<file path="src/rtl/bash_axil_master.sv">
// bash_axil_master
// ----------------
// Turns single commands into AXI4-Lite read or write transactions. Only one
// transaction is in flight at a time. Each AXI response comes back on a
// valid/ready response channel. A watchdog counts the cycles spent waiting on
// the AXI slave. If the limit is reached, it raises a sticky timeout flag but
// lets the transaction carry on.
//
// Parameters
//   ADDRLEN      AXI address width
//   XLEN         data width (32 only)
//   TIMEOUT_CYC  watchdog limit in cycles
//
// Ports
//   m_axi_aclk, m_axi_aresetn    clock, synchronous active-low reset
//   cmd_*                        command in (valid/ready, write, addr, wdata, wstrb)
//   rsp_*                        response out (valid/ready, rdata, resp, write)
//   m_axi_aw*/w*/b*/ar*/r*       AXI4-Lite master channels
//   timeout_o                    sticky watchdog flag, cleared only by reset
module bash_axil_master #(
  parameter int ADDRLEN     = 32,
  parameter int XLEN        = 32,
  parameter int TIMEOUT_CYC = 1024
) (
  input  logic               m_axi_aclk,
  input  logic               m_axi_aresetn,
  input  logic               cmd_valid,
  output logic               cmd_ready,
  input  logic               cmd_write,
  input  logic [ADDRLEN-1:0] cmd_addr,
  input  logic [XLEN-1:0]    cmd_wdata,
  input  logic [3:0]         cmd_wstrb,
  output logic               rsp_valid,
  input  logic               rsp_ready,
  output logic [XLEN-1:0]    rsp_rdata,
  output logic [1:0]         rsp_resp,
  output logic               rsp_write,
  output logic [ADDRLEN-1:0] m_axi_awaddr,
  output logic [2:0]         m_axi_awprot,
  output logic               m_axi_awvalid,
  input  logic               m_axi_awready,
  output logic [XLEN-1:0]    m_axi_wdata,
  output logic [3:0]         m_axi_wstrb,
  output logic               m_axi_wvalid,
  input  logic               m_axi_wready,
  input  logic [1:0]         m_axi_bresp,
  input  logic               m_axi_bvalid,
  output logic               m_axi_bready,
  output logic [ADDRLEN-1:0] m_axi_araddr,
  output logic [2:0]         m_axi_arprot,
  output logic               m_axi_arvalid,
  input  logic               m_axi_arready,
  input  logic [XLEN-1:0]    m_axi_rdata,
  input  logic [1:0]         m_axi_rresp,
  input  logic               m_axi_rvalid,
  output logic               m_axi_rready,
  output logic               timeout_o
);

  localparam int CNT_W = $clog2(TIMEOUT_CYC + 1);
  localparam logic [CNT_W-1:0] CNT_MAX = CNT_W'(TIMEOUT_CYC);

  typedef enum logic [2:0] {
    IDLE, WR, WR_RESP, RD_ADDR, RD_DATA, RSP
  } state_t;

  state_t state_q, state_d;

  logic               aw_done_q, aw_done_d;
  logic               w_done_q, w_done_d;
  logic [ADDRLEN-1:0] addr_q, addr_d;
  logic [XLEN-1:0]    wdata_q, wdata_d;
  logic [3:0]         wstrb_q, wstrb_d;
  logic [XLEN-1:0]    rsp_rdata_q, rsp_rdata_d;
  logic [1:0]         rsp_resp_q, rsp_resp_d;
  logic               rsp_write_q, rsp_write_d;
  logic [CNT_W-1:0]   wdog_q, wdog_d;
  logic               timeout_q, timeout_d;
  logic               busy_q, busy_d;

  // All handshake outputs are decoded from registered state only, so no VALID
  // ever depends combinationally on a READY. The AW and W channels have their
  // own done flags, so each one can drop its VALID independently.
  // cmd_ready is qualified by reset, which keeps it low while reset is held.
  assign cmd_ready     = (state_q == IDLE) && m_axi_aresetn;
  assign m_axi_awvalid = (state_q == WR) && !aw_done_q;
  assign m_axi_wvalid  = (state_q == WR) && !w_done_q;
  assign m_axi_bready  = (state_q == WR_RESP);
  assign m_axi_arvalid = (state_q == RD_ADDR);
  assign m_axi_rready  = (state_q == RD_DATA);
  assign rsp_valid     = (state_q == RSP);
  assign m_axi_awaddr  = addr_q;
  assign m_axi_araddr  = addr_q;
  assign m_axi_wdata   = wdata_q;
  assign m_axi_wstrb   = wstrb_q;
  assign m_axi_awprot  = 3'b000;
  assign m_axi_arprot  = 3'b000;
  assign rsp_rdata     = rsp_rdata_q;
  assign rsp_resp      = rsp_resp_q;
  assign rsp_write     = rsp_write_q;
  assign timeout_o     = timeout_q;

  // Next-state and capture logic. A B or R beat that arrives outside its
  // waiting state falls through the case untouched, so it is ignored.
  always_comb begin
    state_d     = state_q;
    aw_done_d   = aw_done_q;
    w_done_d    = w_done_q;
    addr_d      = addr_q;
    wdata_d     = wdata_q;
    wstrb_d     = wstrb_q;
    rsp_rdata_d = rsp_rdata_q;
    rsp_resp_d  = rsp_resp_q;
    rsp_write_d = rsp_write_q;
    case (state_q)
      IDLE: begin
        aw_done_d = 1'b0;
        w_done_d  = 1'b0;
        if (cmd_valid) begin
          addr_d  = cmd_addr;
          wdata_d = cmd_wdata;
          wstrb_d = cmd_wstrb;
          state_d = cmd_write ? WR : RD_ADDR;
        end
      end
      WR: begin
        if (m_axi_awvalid && m_axi_awready) aw_done_d = 1'b1;
        if (m_axi_wvalid && m_axi_wready)   w_done_d  = 1'b1;
        if (aw_done_d && w_done_d)          state_d   = WR_RESP;
      end
      WR_RESP: begin
        if (m_axi_bvalid) begin
          rsp_resp_d  = m_axi_bresp;
          rsp_rdata_d = '0;
          rsp_write_d = 1'b1;
          state_d     = RSP;
        end
      end
      RD_ADDR: begin
        if (m_axi_arready) state_d = RD_DATA;
      end
      RD_DATA: begin
        if (m_axi_rvalid) begin
          rsp_rdata_d = m_axi_rdata;
          rsp_resp_d  = m_axi_rresp;
          rsp_write_d = 1'b0;
          state_d     = RSP;
        end
      end
      RSP: begin
        if (rsp_ready) state_d = IDLE;
      end
      default: state_d = IDLE;
    endcase
  end

  // Watchdog: counts only while the FSM stays in the states that wait on the
  // slave. It clears whenever it leaves them, and it saturates instead of
  // wrapping. The flag is set on the same edge the count reaches the limit.
  always_comb begin
    busy_q    = (state_q == WR) || (state_q == WR_RESP) ||
                (state_q == RD_ADDR) || (state_q == RD_DATA);
    busy_d    = (state_d == WR) || (state_d == WR_RESP) ||
                (state_d == RD_ADDR) || (state_d == RD_DATA);
    wdog_d    = '0;
    timeout_d = timeout_q;
    if (busy_q && busy_d) begin
      wdog_d = (wdog_q == CNT_MAX) ? wdog_q : wdog_q + CNT_W'(1);
      if (wdog_d == CNT_MAX) timeout_d = 1'b1;
    end
  end

  // State register. Reset drops any in-flight transaction without a response.
  always_ff @(posedge m_axi_aclk) begin
    if (!m_axi_aresetn) begin
      state_q     <= IDLE;
      aw_done_q   <= 1'b0;
      w_done_q    <= 1'b0;
      addr_q      <= '0;
      wdata_q     <= '0;
      wstrb_q     <= '0;
      rsp_rdata_q <= '0;
      rsp_resp_q  <= '0;
      rsp_write_q <= 1'b0;
      wdog_q      <= '0;
      timeout_q   <= 1'b0;
    end else begin
      state_q     <= state_d;
      aw_done_q   <= aw_done_d;
      w_done_q    <= w_done_d;
      addr_q      <= addr_d;
      wdata_q     <= wdata_d;
      wstrb_q     <= wstrb_d;
      rsp_rdata_q <= rsp_rdata_d;
      rsp_resp_q  <= rsp_resp_d;
      rsp_write_q <= rsp_write_d;
      wdog_q      <= wdog_d;
      timeout_q   <= timeout_d;
    end
  end

endmodule
</file>
<file path="config.mk">
export PLATFORM = ihp-sg13g2
export DESIGN_NAME = bash_axil_master
export DESIGN_NICKNAME = d
export VERILOG_FILES = /design/src/rtl/bash_axil_master.sv
export SDC_FILE = /design/constraint.sdc
export NUM_CORES = 1
export LEC_CHECK = 0
export ABC_AREA = 1
export CORE_MARGIN = 22
export CORE_UTILIZATION = 45
export CTS_CLUSTER_SIZE = 7
export DETAILED_ROUTE_END_ITERATION = 6
export DONT_BUFFER_PORTS = 1
export SLEW_MARGIN = 20
export SYNTH_ARGS = -nofsm -noshare
export SYNTH_HDL_FRONTEND = slang
export SYNTH_SLANG_ARGS = --single-unit
</file>
<file path="constraint.sdc">
create_clock -name m_axi_aclk -period 1.5 [get_ports m_axi_aclk]
set_clock_uncertainty 0.05 [all_clocks]
set_input_delay 0.075 -clock m_axi_aclk [delete_from_list [all_inputs] [get_ports m_axi_aclk]]
set_output_delay 0.075 -clock m_axi_aclk [all_outputs]
set_load 0.1 [all_outputs]
</file>
==> metrics <==
status=finished with violations; failing checks=max-fanout violations; worst IR drop on VDD=13800 uV; Root Buffer=buf_8; num tapcells=0; row cnt=39; RSZ-0062 raised after global routing=true; area delta synth->final=50.7%; largest net degree at the start of global routing=106; worst rel slew slack=81.5%; largest family of logic cells by synthesized area=compound AO/OA/AOI/OAI gates; drt wl/cell=27.3 um; Antenna Nets Post-Route=0; Slew Viols, Final=0; Worst-path clk slew=20 ps; WP data arrival=1640 ps; R2R setup slack=50 ps; via count=5573; commonest cells after routing, fill and taps aside=121 x dlygate4sd3_1, 120 x tiehi, 118 x dfrbpq_1; final setup fails=0; Pre-antenna DRT Iters=4; Final Hold Fails=0; Synth area leaders=dfrbpq_1 58%, a21oi_1 9.7%, o21ai_1 9.3%; DR DRC count=0; GPL Wtd Cong=0.586; core area=0.0221 sq mm; Clock Sinks=120; Ports=263; TritonCTS clock tree=done; area of the mapped netlist=0.0101 sq mm; #FFs+latches synth=120; CP endpoint kind=flip-flop; diode count=0; Fmax=0.688 GHz; first-pass GRT wire length=40.3 mm; mux share of post-synthesis cell area=0%; max-fanout violation count=2; final worst-path cycle share=96.9%; Max clock buf depth=3; nature of the critical path startpoint=flip-flop; Critical Path RT=1690 ps; CP cell instances=nor2_1 -> nand3_1 -> nand2_2 -> buf_1 -> buf_1 -> o21ai_1 -> nor2_1; fraction of layout cells with a size suffix above 1=12.1%; actual slew at the worst max-slew pin=465 ps; Yosys cell types=26; Compound-Gate Fraction of Synth Area=19.5%; crit path time final=1450 ps; die height=194 um; clock latency on the worst-skew pair=360 ps; GRT Overall Usage=9.63%; DPL Wire Length=18.2 mm; register area share after synthesis=57.9%; Mean Syn Cell Area=16.0 sq um; post-synthesis xor/xnor area fraction=0.715%; vias per cell=5.45; PwrDens=776 mW/mm^2; Die ar.=0.0377 sq mm; CTS buffer count=49; Synth top area share=57.9%; Congestion Overflow GR=0; Final Net Count=1130; Iter 0 DRT Violations=330; setup tns final=0 ps; worst setup path category=reg2reg; commonest non-fill, non-tap cell in the layout=dlygate4sd3_1; initial antenna violation count=0; DP Area=0.0116 sq mm; Gate Count Post-Synth=636; Syn. warnings=1; Initial Util=46.0%; Final Instance Area=0.0153 sq mm; Pleak=565 nW; Port Buffers=0; top_reg_cell synth=dfrbpq_1; CP max-delay cell=dfrbpq_2; simple logic cell fraction of the synthesized area=10.2%; Final Power=11.9 mW; pre-CTS setup slack=57.5 ps; area leader, netlist=dfrbpq_1; critical path's largest stage delay=220 ps; Routed WL=27.9 mm; Die X=194 um; worst setup margin=45.9 ps; Hold/Removal Path Class=in2reg; CP max FO=8; vias in the first global route=5552; H-tree depth=5; Max Cap Viol=0
[layout make-up]
type | instances | area, sq um
fillers | 964 | 6780
repair buffers | 284 | 3330
multi-input cells | 345 | 3110
clock buffers | 50 | 1510
tie cells | 126 | 914
clock inverters | 8 | 43.5
inverters | 90 | 503
flip-flops and latches | 120 | 5880
[cell usage after synthesis (2+ instances only)]
cell type	count
dfrbpq_1	120
a21oi_2	3
buf_8	3
nand2b_1	3
nor2_1	51
buf_2	5
xnor2_1	4
buf_4	6
nor2_2	6
nand3_1	18
nor2b_2	4
nand2_2	4
o21ai_1	104
nor3_2	2
buf_1	65
a21oi_1	108
inv_1	89
nand4_1	2
nor3_1	4
nand2_1	26
nor2b_1	4
[cell families after synthesis]
group	count (synthesis)
flip-flops	120
AO/OA/AOI/OAI	216
AND/OR/NAND/NOR	124
other	2
buffers and inverters	169
XOR/XNOR	5
[critical path, delay by kind of cell, from the launching register on]
family,cells,cell delay (ps)
AND/OR/NAND/NOR,4,690
buffers and inverters,2,270
flip-flops,1,220
AO/OA/AOI/OAI,1,90
[layer usage]
| layer | routed length, um | vias to the layer above | track usage (%) | part of all wire [%] |
|---|---|---|---|---|
| Metal1 | - | 2769 | - | - |
| Metal2 | 14900 | 2605 | 24.8 | 53 |
| Metal3 | 12000 | 194 | 14.5 | 43 |
| Metal4 | 1000 | 5 | 0.447 | 3.6 |
| Metal5 | 24 | - | 0 | 0.086 |
[where the power goes]
group          switching [mW]  internal, mW
sequential              0.118          4.75
clock                    1.27          3.18
combinational            2.05         0.505
[stage by stage]
step           utilization [%]  hold WS, ps  std cells
5_1_grt                   69.3         77.7       1023
6_report                  69.3         71.3       1023
3_3_place_gp              52.8          153        835
3_5_place_dp              52.8          154        835
4_1_cts                   68.3         -215       1008
2_1_floorplan                -          142        760
[final timing paths]
| check | endpoint | start | depth (start not counted) |
|---|---|---|---|
| worst min-delay path | state_q[0] | m_axi_rvalid | 4 |
| worst min register to register | m_axi_araddr[26] | m_axi_araddr[26] | 2 |
| worst max register to register | rsp_rdata[29] | state_q[0] | 7 |
| worst max-delay path | rsp_rdata[29] | state_q[0] | 7 |
[registers in the layout, indices dropped and copies added, names as in the netlist, 2 cells and up]
signal / flops
m_axi_araddr: 32
m_axi_wdata: 32
rsp_rdata: 32
wdog_q: 11
m_axi_wstrb: 4
state_q: 3
rsp_resp: 2
[repair_timing]
item / CTS / global route
setup endpoints to repair: 0 / 46
endpoints found under the hold margin: 112 / 98
setup buffers: 0 / 8
hold buffers: 115 / 7
resized for setup: 0 / 6
Power figures use the tool's default switching activity.
